==> src/rtl/mem_bus_pkg.sv <==
// Shared defaults and FSM state encoding for the memory burst master.
package mem_bus_pkg;

    localparam int unsigned BITS_DEF   = 16;
    localparam int unsigned ADDR_W_DEF = 8;
    localparam int unsigned LEN_W_DEF  = 4;

    typedef enum logic [1:0] {
        IDLE = 2'd0,
        RD   = 2'd1,
        WR   = 2'd2
    } state_t;

endpackage

==> src/rtl/mem_skid_buf.sv <==
// Two-entry skid buffer with registered outputs.
// Ports: i_valid/o_ready/i_data upstream, o_valid/i_ready/o_data downstream.
// The output register is the first entry and the skid register is the second.
// o_ready depends only on the skid register, so there is no combinational
// ready path from downstream to upstream.
module mem_skid_buf #(
    parameter int unsigned WIDTH = 17
) (
    input  logic             i_clk,
    input  logic             i_rst,
    input  logic             i_valid,
    output logic             o_ready,
    input  logic [WIDTH-1:0] i_data,
    output logic             o_valid,
    input  logic             i_ready,
    output logic [WIDTH-1:0] o_data
);

    logic             out_valid_q, out_valid_d;
    logic             skid_valid_q, skid_valid_d;
    logic [WIDTH-1:0] out_data_q, out_data_d;
    logic [WIDTH-1:0] skid_data_q, skid_data_d;
    logic             in_fire;

    // Next-state: refill the output slot whenever it frees up, and otherwise park the input in the skid slot.
    always_comb begin
        out_valid_d  = out_valid_q;
        out_data_d   = out_data_q;
        skid_valid_d = skid_valid_q;
        skid_data_d  = skid_data_q;
        in_fire      = i_valid & ~skid_valid_q;

        if (!out_valid_q || i_ready) begin
            if (skid_valid_q) begin
                out_valid_d  = 1'b1;
                out_data_d   = skid_data_q;
                skid_valid_d = 1'b0;
            end else begin
                out_valid_d = in_fire;
                if (in_fire) begin
                    out_data_d = i_data;
                end
            end
        end else if (in_fire) begin
            skid_valid_d = 1'b1;
            skid_data_d  = i_data;
        end
    end

    always_ff @(posedge i_clk or posedge i_rst) begin
        if (i_rst) begin
            out_valid_q  <= 1'b0;
            out_data_q   <= '0;
            skid_valid_q <= 1'b0;
            skid_data_q  <= '0;
        end else begin
            out_valid_q  <= out_valid_d;
            out_data_q   <= out_data_d;
            skid_valid_q <= skid_valid_d;
            skid_data_q  <= skid_data_d;
        end
    end

    assign o_ready = ~skid_valid_q;
    assign o_valid = out_valid_q;
    assign o_data  = out_data_q;

endmodule

==> src/rtl/mem_master.sv <==
// Burst memory master: accepts read/write burst commands and drives a simple
// synchronous-write / combinational-read memory port.
// Ports: i_clk, i_rst; command channel (i_cmd_*, o_cmd_ready);
// write-data channel (i_wdata_valid, o_wdata_ready, i_wdata);
// read-data channel (o_rdata_valid, i_rdata_ready, o_rdata, o_rdata_last);
// memory port (o_mem_rw, o_mem_addr, o_mem_data, i_mem_data); o_busy.
module mem_master
    import mem_bus_pkg::*;
#(
    parameter int unsigned BITS   = BITS_DEF,
    parameter int unsigned ADDR_W = ADDR_W_DEF,
    parameter int unsigned LEN_W  = LEN_W_DEF
) (
    input  logic              i_clk,
    input  logic              i_rst,
    input  logic              i_cmd_valid,
    output logic              o_cmd_ready,
    input  logic              i_cmd_write,
    input  logic [ADDR_W-1:0] i_cmd_addr,
    input  logic [LEN_W-1:0]  i_cmd_len,
    input  logic              i_wdata_valid,
    output logic              o_wdata_ready,
    input  logic [BITS-1:0]   i_wdata,
    output logic              o_rdata_valid,
    input  logic              i_rdata_ready,
    output logic [BITS-1:0]   o_rdata,
    output logic              o_rdata_last,
    output logic              o_mem_rw,
    output logic [ADDR_W-1:0] o_mem_addr,
    output logic [BITS-1:0]   o_mem_data,
    input  logic [BITS-1:0]   i_mem_data,
    output logic              o_busy
);

    localparam int unsigned PW = BITS + 1;

    state_t            state_q, state_d;
    logic [ADDR_W-1:0] addr_q, addr_d;
    logic [LEN_W-1:0]  cnt_q, cnt_d;
    logic              beat;
    logic              last_beat;
    logic              buf_in_ready;
    logic [PW-1:0]     buf_out;

    assign last_beat = (cnt_q == LEN_W'(0));

    // Next-state: a beat advances the address and count; the final beat keeps the address and returns to IDLE.
    always_comb begin
        state_d = state_q;
        addr_d  = addr_q;
        cnt_d   = cnt_q;
        beat    = 1'b0;

        case (state_q)
            IDLE: begin
                if (i_cmd_valid) begin
                    addr_d  = i_cmd_addr;
                    cnt_d   = i_cmd_len;
                    state_d = i_cmd_write ? WR : RD;
                end
            end
            RD:      beat = buf_in_ready;
            WR:      beat = i_wdata_valid;
            default: state_d = IDLE;
        endcase

        if (beat) begin
            if (last_beat) begin
                state_d = IDLE;
            end else begin
                addr_d = ADDR_W'(addr_q + 1'b1);
                cnt_d  = LEN_W'(cnt_q - 1'b1);
            end
        end
    end

    always_ff @(posedge i_clk or posedge i_rst) begin
        if (i_rst) begin
            state_q <= IDLE;
            addr_q  <= '0;
            cnt_q   <= '0;
        end else begin
            state_q <= state_d;
            addr_q  <= addr_d;
            cnt_q   <= cnt_d;
        end
    end

    // Read beats are captured straight from the combinational memory output.
    mem_skid_buf #(
        .WIDTH(PW)
    ) u_rbuf (
        .i_clk   (i_clk),
        .i_rst   (i_rst),
        .i_valid (state_q == RD),
        .o_ready (buf_in_ready),
        .i_data  ({last_beat, i_mem_data}),
        .o_valid (o_rdata_valid),
        .i_ready (i_rdata_ready),
        .o_data  (buf_out)
    );

    assign o_rdata       = buf_out[BITS-1:0];
    assign o_rdata_last  = buf_out[BITS];
    assign o_cmd_ready   = (state_q == IDLE);
    assign o_busy        = (state_q != IDLE);
    assign o_wdata_ready = (state_q == WR);
    assign o_mem_rw      = (state_q == WR) & i_wdata_valid;
    assign o_mem_data    = i_wdata;
    assign o_mem_addr    = addr_q;

endmodule
==> config.mk <==
export PLATFORM = ihp-sg13g2
export DESIGN_NAME = mem_master
export DESIGN_NICKNAME = d
export VERILOG_FILES = /design/src/rtl/mem_bus_pkg.sv /design/src/rtl/mem_skid_buf.sv /design/src/rtl/mem_master.sv
export SDC_FILE = /design/constraint.sdc
export NUM_CORES = 1
export LEC_CHECK = 0
export ABC_AREA = 1
export ABC_CLOCK_PERIOD_IN_PS = 3000
export BUFFER_PORTS_ARGS = -buffer_cell sg13g2_buf_4
export CAP_MARGIN = 25
export CORE_MARGIN = 20
export CORE_UTILIZATION = 28
export DETAILED_ROUTE_END_ITERATION = 7
export RECOVER_POWER = 25
export SLEW_MARGIN = 0
export SYNTH_ARGS = -nofsm -noshare
export SYNTH_HDL_FRONTEND = slang
export SYNTH_SLANG_ARGS = --single-unit
export TNS_END_PERCENT = 30
==> constraint.sdc <==
create_clock -name i_clk -period 3 [get_ports i_clk]
set_input_delay 0.3 -clock i_clk [delete_from_list [all_inputs] [get_ports i_clk]]
set_output_delay 0.3 -clock i_clk [all_outputs]
set_load 0.005 [all_outputs]
Yosys cells after proc, flatten, opt, wreduce, memory -nomap -nowiden
Index checks and enable logic that the tools add are counted.
{ "classes": {"add_sub_neg": 2, "eq_ne": 2, "mux": 19, "bitwise_logic": 4, "n_reduce_logical": 10} }
{ "op_table": {"columns": ["op", "count"], "rows": [
  ["$mux W17", 2],
  ["$mux W8", 4],
  ["$mux W4", 4],
  ["$add A8 B1 Y8 const B", 1],
  ["$mux W2", 4],
  ["$reduce_bool A2 Y1", 3],
  ["$logic_not A4 Y1", 1],
  ["$pmux W2 S2", 1],
  ["$reduce_and A2 Y1", 2],
  ["$sub A4 B1 Y4 const B", 1],
  ["$mux W1", 3],
  ["$and A1 B1 Y1", 2],
  ["$eq A2 B1 Y1 const B", 1],
  ["$eq A2 B2 Y1 const B", 1],
  ["$logic_not A2 Y1", 1],
  ["$not A1 Y1", 2],
  ["$pmux W1 S2", 1],
  ["$reduce_or A2 Y1", 1],
  ["$logic_not A1 Y1", 1],
  ["$logic_or A1 B1 Y1", 1]
]} }
{ "word_totals": {"ff_bits": 50, "out_inout_bits": 46, "elab_cells": 44} }

Depth between registers and ports, before layout
Gate-level depths: netlist (run 1).
{ "depth": {"depth_word": 5, "mapped_depth": 10} }

Modules after synthesis
A second synthesis (run 1) with hierarchy kept.
{ "hier_totals": {"cells_unflattened": 344, "area_unflattened_um2": 4724.6} }
{ "modules_own_cells": {"columns": ["mod", "n_inst", "cells_per_inst", "area_each_um2", "seq_area_each_um2"], "rows": [
  ["mem_skid_buf", 1, 212, 3097.2, 1763.6],
  ["mem_master", 1, 132, 1627.4, 685.8]
]} }

Worst setup path before layout (run 1)
OpenSTA, ideal clock, no wires.
{ "synth_timing": {"path_type": "in2reg", "startpoint": "input port i_rdata_ready", "endpoint": "register u_rbuf.out_data_q[0] (netlist: u_rbuf.o_data[0])", "arrival_time_ns": 0.858, "required_time_ns": 2.878, "slack_ns": 2.021, "path_stages": 6, "path_buffers": 2, "path_cell_list": "nor2b_1 -> inv_1 -> nand2_1 -> buf_4 -> buf_8 -> mux2_1"} }
{ "synth_via": {"elab_chain_len": 2} }
{ "synth_rtl": {"columns": ["element", "line", "rtl"], "rows": [
  ["start: declaration", "mem_master.sv:25", "input logic i_rdata_ready,"],
  ["$logic_or A1 B1 Y1", "mem_skid_buf.sv:33", "if (!out_valid_q || i_ready) begin"],
  ["$reduce_and A2 Y1 (no line)", null, null],
  ["end signal: assignment", "mem_skid_buf.sv:58", "out_data_q <= out_data_d;"],
  ["end: declaration", "mem_skid_buf.sv:21", "logic [WIDTH-1:0] out_data_q, out_data_d;"]
]} }
Every way passes these cells.
A chain may end at the register's enable or synchronous reset.

Final worst setup path (run 1)
{ "layout_timing": {"startpoint": "register state_q[0]", "endpoint": "register u_rbuf.out_data_q[8] (netlist: u_rbuf.o_data[8])"} }
{ "layout_via": {"elab_chain_len": 4} }
{ "layout_rtl": {"columns": ["element", "line", "rtl"], "rows": [
  ["start: declaration", "mem_master.sv:37", "state_t state_q, state_d;"],
  ["start signal: assignment", "mem_master.sv:83", "state_q <= state_d;"],
  ["$eq A2 B1 Y1", "mem_master.sv:95", ".i_valid (state_q == RD),"],
  ["$and A1 B1 Y1", "mem_skid_buf.sv:31", "in_fire = i_valid & ~skid_valid_q;"],
  ["$reduce_bool A2 Y1 (no line)", null, null],
  ["$reduce_and A2 Y1 (no line)", null, null]
]} }
Every way passes these cells.

==> flow_metrics.tcl, run 1 <==
set metrics [dict create \
    cts_setup_buffers 0 \
    postLayoutCoreUtil 0.3592 \
    place_area_um2 5323 \
    cp-start-kind "flip-flop" \
    synth_ff_type "dfrbpq_1" \
    cts-resized-gates 0 \
    hp-start "i_cmd_len[3]" \
    wl_per_cell_um 23.44 \
    grt_usage 0.04159 \
    worst_pin_slew_ns 0.2309 \
    grt_start_max_net_pins 9 \
    synth.area.top_cells "dfrbpq_1, nand2_1, o21ai_1" \
    area.growth.synth_to_final_pct 21.75 \
    gp_congestion 0.5512 \
    cp.required_ns 3.11 \
    ff2ff_setup_slack_ns 1.66 \
    synth_area_um2 4505 \
    path_class "flip-flop to flip-flop" \
    drc 0 \
    postCtsHoldBufs 0 \
    status "completed" \
    hold_path_class "primary input to flip-flop" \
    nets 395 \
    wl_um 8179 \
    n_antenna_cell 0 \
    place_inst 334 \
    post_synth.cell_area_avg_um2 16.26 \
    wl_metal4_um 33 \
    grt_pass1_vias 2059 \
    yosysTopAreaCell "dfrbpq_1" \
    drt_iter0_drc 74 \
    drv_fanout 0 \
    period_share 0.4474 \
    cp.arrival_ns 1.45 \
    ant_nets 0 \
    peakVddDrop_mv 4.728 \
    finish.instance_area_um2 5485 \
    rows 32 \
    fin_crit_ns 1.342 \
    seq_area_um2 2449 \
    clock_skew_ns 0.005850 \
    top_layer "Metal4" \
    grt_overflow 0 \
    metal2Wirelength_um 4377 \
    ys_types 26 \
    synth_top_area_frac 0.5437 \
    post-synth-top-count-cell "nand2_1" \
    hold_viol 0 \
    num_vias 1911 \
    start_util 0.2950 \
    reg2reg_to "u_rbuf.o_data[8]$_DFFE_PP0P_" \
    grt_pass1_wl_um 13100 \
    cts_tree "done" \
    numCtsBuffers 9 \
    cellPowerDensity_nw_per_um2 467.2 \
    syn-instance-count 277 \
    finalSetupViolations 0 \
    critPathMaxFanout 8 \
    dr.pass1.iters 4 \
    multi_input_area_um2 1618 \
    ys_seq_elements 50 \
    antenna_found_initial 0 \
    maxSlewViolCount 0 \
    synth-seq-area-share 0.5437 \
    insertion_delay_ns 0.23 \
    clock_path_buffers 2 \
    dieWidth_um 166.8 \
    cts_sinks 50 \
    fin_tns_setup_ns 0 \
    ys.warnings.count 1 \
    die-area_um2 27840 \
    hpwl_um 6708 \
    fin_cells 349 \
    fillers 991 \
    port-buffer-count 63 \
    power_leakage_uw 0.6395 \
    via_per_inst 5.476 \
    cap_viol_max_count 0 \
    wl_metal3_um 3768 \
    cp-end-kind "flip-flop" \
    fmax_mhz 745.0 \
    ff2ff_path_depth 6 \
    rsz0062_at_grt "false" \
    synth_nets 327 \
    tapCellCount 0 \
    slew_headroom 0.9079 \
    cts_root_buffer "buf_4" \
    min_to "cnt_q[3]$_DFF_PP0_" \
    clk_pin_slew_ns 0.05 \
    reg2reg_from "state_q[0]$_DFF_PP0_" \
    drive_above_1_share 0.2436 \
    hold_path_depth 3 \
    synth.top_cells.by_count "nand2_1, dfrbpq_1, o21ai_1, inv_1, buf_1" \
    htree_levels 3 \
    die_h_um 166.8 \
    core_area_um2 15270 \
    io_pins 96 \
]
layer usage:
| layer | track usage | vias up |
|---|---|---|
| Metal1 | - | 1058 |
| Metal2 | 0.09965 | 841 |
| Metal3 | 0.06965 | 12 |
| Metal4 | 0.0003225 | 0 |
| Metal5 | 0 | - |
per-stage QoR:
step / power [uW] / hold slack, ns / setup WS, ns
after floorplan: 1981 / 0.2680 / 1.618
after global routing: 2732 / 0.2319 / 1.499
final: 2563 / 0.2530 / 1.658
after global placement: 2325 / 0.2779 / 1.556
after CTS: 2604 / 0.2408 / 1.651
after detailed placement: 2342 / 0.2811 / 1.529
state kept, by name, summed over array words and instances (netlist names):
register             cells
cnt_q                    4
o_mem_addr               8
state_q                  2
u_rbuf.skid_valid_q      1
u_rbuf.o_valid           1
u_rbuf.skid_data_q      17
u_rbuf.o_data           17
worst max path at each step:
| stage | cells after the start | end | from |
|---|---|---|---|
| global route | 6 | u_rbuf.o_data[14]$_DFFE_PP0P_ | state_q[0]$_DFF_PP0_ |
| detailed placement | 7 | u_rbuf.o_data[7]$_DFFE_PP0P_ | i_rdata_ready |
| floorplan | 1 | cnt_q[0]$_DFF_PP0_ | i_rst |
| global placement | 7 | u_rbuf.o_data[5]$_DFFE_PP0P_ | i_rdata_ready |
| CTS | 6 | u_rbuf.o_data[8]$_DFFE_PP0P_ | u_rbuf.o_valid$_DFFE_PP0P_ |
| finish | 6 | u_rbuf.o_data[8]$_DFFE_PP0P_ | state_q[0]$_DFF_PP0_ |
power breakdown:
group          switching [uW]  total (uW)  internal (uW)
sequential                126        1470           1340
clock                     143         260            117
combinational             375         837            461
placed cells by master, fill, tap and decap left out, types with 2 or more instances in the layout:
cell / count
buf_4: 67
nand2_1: 58
dfrbpq_1: 50
inv_1: 39
o21ai_1: 39
buf_1: 21
mux2_1: 17
nand3_1: 15
nand2_2: 7
nor2_2: 6
nand2b_1: 5
dlygate4sd2_1: 5
a22oi_1: 4
nor2b_1: 3
nor3_2: 2
a21oi_1: 2
worst max-delay path, cell delays in order, from the launching register on:
cell,delay [ns]
dfrbpq_1,0.20
inv_1,0.09
o21ai_1,0.14
nand2_1,0.22
buf_1,0.21
buf_1,0.21
mux2_1,0.17
final cells by class:
| cell class | count | area share |
|---|---|---|
| clock buffer | 9 | 0.02382 |
| clock inverter | 6 | 0.005954 |
| inverter | 34 | 0.03407 |
| multi-input combinational | 166 | 0.2951 |
| sequential | 50 | 0.4466 |
| timing repair buffer | 84 | 0.1945 |
logic make-up (layout without fill, tap and decap cells):
kind of cell | after synthesis | count (layout) | synth area share
compound gates | 47 | 47 | 0.09824
buf+inv | 61 | 133 | 0.09706
flops | 50 | 50 | 0.5437
mux | 17 | 17 | 0.06847
simple gates | 102 | 102 | 0.1925
Note: power is estimated with default switching activity, not from simulation.
==> run 2: changes to the inputs <==
- ABC_CLOCK_PERIOD_IN_PS: 3000 -> 1280
- clock period: 3 -> 1.28 ns (I/O delays scaled with it)
==> run 2 against run 1 <==
Clock power increased by 140%; wire length grew 3.0%; via count rose by 0.10%; sequential share of layout area shrank 0.51 points; cell area up 1.2%; first-iteration DRC count is 12% lower; maximum frequency up 23%; critical path depth increased by 3; global-route usage rose by 0.13 points; critical endpoint is now o_mem_addr[7]$_DFF_PP0_; largest cell class unchanged.
==> flow_metrics.tcl, run 2 (same netlist as run 1, synthesis figures left out) <==
set metrics [dict create \
    die-area_um2 27840 \
    critPathMaxFanout 8 \
    critPathLaunch "state_q[1]$_DFF_PP0_" \
    final_cell_mix "buf_4, nand2_1, dfrbpq_1, o21ai_1, inv_1" \
    start_util 0.2950 \
    cts_tree "done" \
    rows 32 \
    cts-resized-gates 0 \
    rsz0062_at_grt "false" \
    ff2ff_path_depth 9 \
    cp.arrival_ns 1.21 \
    drc 0 \
    cp-start-kind "flip-flop" \
    fin_tns_setup_ns 0 \
    cts_setup_buffers 0 \
    hold_path_class "primary input to flip-flop" \
    peakVddDrop_mv 15.70 \
    worst_pin_slew_ns 0.2400 \
    via_per_inst 5.359 \
    layout_commonest_cell "buf_4" \
    io_pins 96 \
    clock_skew_ns 0.003013 \
    reg2reg_to "o_mem_addr[7]$_DFF_PP0_" \
    grt_overflow 0 \
    core_area_um2 15270 \
    n_antenna_cell 0 \
    dieWidth_um 166.8 \
    area.growth.synth_to_final_pct 23.16 \
    wl_per_cell_um 23.59 \
    die_h_um 166.8 \
    reg2reg_from "state_q[1]$_DFF_PP0_" \
    cap_viol_max_count 0 \
    cts_root_buffer "buf_4" \
    drt_iter0_drc 65 \
    clk_pin_slew_ns 0.05 \
    ff2ff_setup_slack_ns 0.19 \
    grt_pass1_wl_um 13420 \
    cellPowerDensity_nw_per_um2 1090 \
    clock_path_buffers 2 \
    drv_fanout 0 \
    tapCellCount 0 \
    path_class "flip-flop to flip-flop" \
    status "completed" \
    dr.pass1.iters 4 \
    nets 403 \
    slew_headroom 0.9043 \
    fin_crit_ns 1.091 \
    postCtsHoldBufs 0 \
    drive_above_1_share 0.2549 \
    grt_start_max_net_pins 9 \
    grt_pass1_vias 2076 \
    cp.required_ns 1.40 \
    insertion_delay_ns 0.23 \
    power_leakage_uw 0.6368 \
    finalSetupViolations 0 \
    num_vias 1913 \
    wl_um 8422 \
    htree_levels 3 \
    hold_path_depth 3 \
    period_share 0.8525 \
    hpwl_um 6790 \
    numCtsBuffers 9 \
    port-buffer-count 63 \
    maxSlewViolCount 0 \
    power_uw 6047 \
    grt_usage 0.04286 \
    hold_viol 0 \
    ant_nets 0 \
    gp_congestion 0.5554 \
    holdWs_ns 0.06403 \
    fmax_mhz 916.4 \
    cts_sinks 50 \
    cp-end-kind "flip-flop" \
    antenna_found_initial 0 \
    cp-endpoint "o_mem_addr[7]$_DFF_PP0_" \
]
[run 2: cell count changes in the layout (fill, tap and decap cells not counted)]
cell / before / now
buf_1: 21 / 29
buf_4: 67 / 71
dlygate4sd2_1: 5 / 1
inv_1: 39 / 38
inv_2: 1 / 2
nand2_1: 58 / 57
nand2_2: 7 / 8
[run 2: metrics by stage]
| stage | setup WS [ns] | util | area [um2] | instances |
|---|---|---|---|---|
| 4_1_cts | 0.1091 | 0.3632 | 5547 | 357 |
| 2_1_floorplan | 0.06958 | - | 4505 | 277 |
| 6_report | 0.1888 | 0.3634 | 5548 | 357 |
| 3_3_place_gp | 0.1657 | 0.3525 | 5383 | 342 |
| 3_5_place_dp | 0.1293 | 0.3525 | 5383 | 342 |
| 5_1_grt | 0.07331 | 0.3634 | 5548 | 357 |
[run 2: critical path, cell delays in order (launching register included)]
cell and delay, ns:
dfrbpq_1 0.25, nand2_2 0.10, nor2b_2 0.08, nor2_2 0.06, nor2_2 0.11, buf_1 0.18
nand2_1 0.09, nand2_2 0.04, nand2_2 0.04, nand2_2 0.03
[run 2: layer usage]
| layer | part of all wire | up-vias | GRT usage | wire length (um) |
|---|---|---|---|---|
| Metal5 | 0 | - | 0 | 0 |
| Metal4 | 0.0056 | 0 | 0.0003225 | 47 |
| Metal3 | 0.48 | 14 | 0.07470 | 4026 |
| Metal2 | 0.52 | 825 | 0.09884 | 4348 |
| Metal1 | - | 1074 | - | - |
[run 2: power by group]
part / switching [uW] / total [uW] / internal [uW]
logic: 892 / 2000 / 1110
clock network: 347 / 621 / 273
registers: 286 / 3430 / 3140
total: 1530 / 6050 / 4520
[run 2: cell type report]
| cell class | instances | area [um2] |
|---|---|---|
| timing repair buffer | 92 | 1125 |
| multi-input combinational | 166 | 1622 |
| fill | 995 | 9722 |
| sequential | 50 | 2449 |
| clock inverter | 6 | 32.66 |
| inverter | 34 | 188.7 |
| clock buffer | 9 | 130.6 |
[run 2: worst min path at each step]
stage / from / endpoint
floorplan: i_cmd_len[3] / cnt_q[3]$_DFF_PP0_
global placement: i_wdata[15] / o_mem_data[15]
detailed placement: i_wdata[15] / o_mem_data[15]
CTS: i_cmd_len[3] / cnt_q[3]$_DFF_PP0_
global route: i_cmd_len[3] / cnt_q[3]$_DFF_PP0_
finish: i_cmd_len[3] / cnt_q[3]$_DFF_PP0_
==> run 3: changes to the inputs <==
- CTS_CLUSTER_SIZE: not set -> 6
- GPL_TIMING_DRIVEN: not set -> 0
==> run 3 against run 2 <==
Clock power grew 3%; flip-flop and latch count unchanged; hold slack better by 0.0033 ns; critical path type unchanged; via count up 8.6%; maximum frequency fell by 8.2%; count of clock-buffer cells in the layout unchanged; critical path depth increased by 1; first-iteration DRC count increased by 28%; register-to-register slack got worse by 0.097 ns; largest power group unchanged.
==> flow_metrics.tcl, run 3 (same netlist as run 1, synthesis figures left out) <==
set metrics [dict create \
    num_vias 2077 \
    ant_nets 0 \
    n_antenna_cell 0 \
    port-buffer-count 79 \
    cellPowerDensity_nw_per_um2 1048 \
    cp-start-kind "flip-flop" \
    cts_tree "done" \
    cp.arrival_ns 1.30 \
    hold_path_class "primary input to flip-flop" \
    clock_path_buffers 2 \
    hpwl_um 8360 \
    grt_usage 0.05093 \
    cts_sinks 50 \
    place_inst 377 \
    finalSetupViolations 0 \
    slew_headroom 0.9002 \
    grt_start_max_net_pins 9 \
    grt_overflow 0 \
    wl_per_cell_um 26.35 \
    drc 0 \
    worst_pin_slew_ns 0.2502 \
    antenna_found_initial 0 \
    hold_viol 0 \
    gp_congestion 0.5709 \
    wl_um 10380 \
    rows 32 \
    layout_commonest_cell "buf_4" \
    peakVddDrop_mv 12.90 \
    fillers 962 \
    final_cell_mix "buf_4, nand2_1, dfrbpq_1, o21ai_1, buf_1" \
    drive_above_1_share 0.2563 \
    path_class "flip-flop to flip-flop" \
    cts_root_buffer "buf_4" \
    die_h_um 166.8 \
    via_per_inst 5.272 \
    grt_pass1_vias 2308 \
    clock_skew_ns 0.003716 \
    fin_crit_ns 1.188 \
    cp.required_ns 1.40 \
    fmax_mhz 841.5 \
    start_util 0.2950 \
    clkPwrFrac 0.101 \
    period_share 0.9283 \
    area.growth.synth_to_final_pct 33.51 \
    status "completed" \
    comb_power_share 0.355 \
    cap_viol_max_count 0 \
    drv_fanout 0 \
    power.internal_uw 4688 \
    power.switching_uw 1617 \
    cp-end-kind "flip-flop" \
    htree_levels 3 \
    io_pins 96 \
    critPathMaxFanout 8 \
    tapCellCount 0 \
    maxSlewViolCount 0 \
    dr.pass1.iters 4 \
    insertion_delay_ns 0.23 \
    seqPwrFrac 0.544 \
    power_leakage_uw 0.6161 \
    fin_cells 394 \
    dieWidth_um 166.8 \
    clk_pin_slew_ns 0.05 \
    nets 440 \
    holdWs_ns 0.06733 \
    core_area_um2 15270 \
    switching_share 0.2564 \
    ff2ff_setup_slack_ns 0.09 \
    grt_pass1_wl_um 16010 \
    postLayoutCoreUtil 0.3939 \
    drt_iter0_drc 83 \
    numCtsBuffers 9 \
    power_uw 6306 \
    die-area_um2 27840 \
]
[run 3: final cells by class]
class	count	area (um2)	share of cell area
Buffer	27	248.6	0.04133
Clock buffer	9	130.6	0.02172
Clock inverter	6	32.66	0.005430
Inverter	34	188.7	0.03137
Multi-Input combinational cell	166	1618	0.2691
Sequential cell	50	2449	0.4072
Timing Repair Buffer	102	1346	0.2238
[run 3: stage by stage]
stage	TNS [ns]	setup WS [ns]	instance area, um2
floorplan	0	0.06958	4505
global placement	-17.78	-0.3605	5652
detailed placement	-3.628	-0.3776	5804
CTS	0	0.01359	5991
global route	-0.01906	-0.01906	6015
finish	0	0.09171	6015
[run 3: worst paths after layout]
path	from	endpoint	depth (start not counted)
hold / removal	i_cmd_len[3]	cnt_q[3]$_DFF_PP0_	3
setup / recovery	u_rbuf.skid_valid_q$_DFFE_PP0P_	u_rbuf.o_data[2]$_DFFE_PP0P_	10
setup reg to reg	u_rbuf.skid_valid_q$_DFFE_PP0P_	u_rbuf.o_data[2]$_DFFE_PP0P_	10
hold reg to reg	u_rbuf.skid_data_q[2]$_DFFE_PP0P_	u_rbuf.skid_data_q[2]$_DFFE_PP0P_	2
max in group asynchronous	i_rst	cnt_q[1]$_DFF_PP0_	6
min in group asynchronous	i_rst	u_rbuf.skid_data_q[5]$_DFFE_PP0P_	4
[run 3: worst max-delay path: stages (launching register included)]
cell      delay [ns]
dfrbpq_1        0.19
buf_8           0.07
buf_4           0.10
inv_1           0.04
o21ai_1         0.06
nand2_1         0.06
buf_4           0.10
buf_8           0.09
buf_8           0.08
buf_4           0.12
mux2_1          0.17
[run 3: routing by layer]
layer   global-route usage  vias to the layer above  wire [um]
Metal3             0.08555                       18       4885
Metal2              0.1221                      910       5453
Metal5                   0                        -          0
Metal4                   0                        0         42
Metal1                   -                     1149          -
[run 3: power groups by stage]
stage	registers, uW	clock network, uW	logic (uW)
2_1_floorplan	3400	0	1240
3_3_place_gp	3450	0	2100
3_5_place_dp	3470	0	2220
6_report	3430	638	2240
5_1_grt	3490	723	2490
4_1_cts	3440	665	2260
[run 3: what timing repair did]
action / in CTS / in global routing
hold buffers: 0 / 0
pin swaps: 0 / 3
setup endpoints to repair: 40 / 23
setup buffers: 0 / 2
resized for setup: 7 / 1
gates cloned: 0 / 0
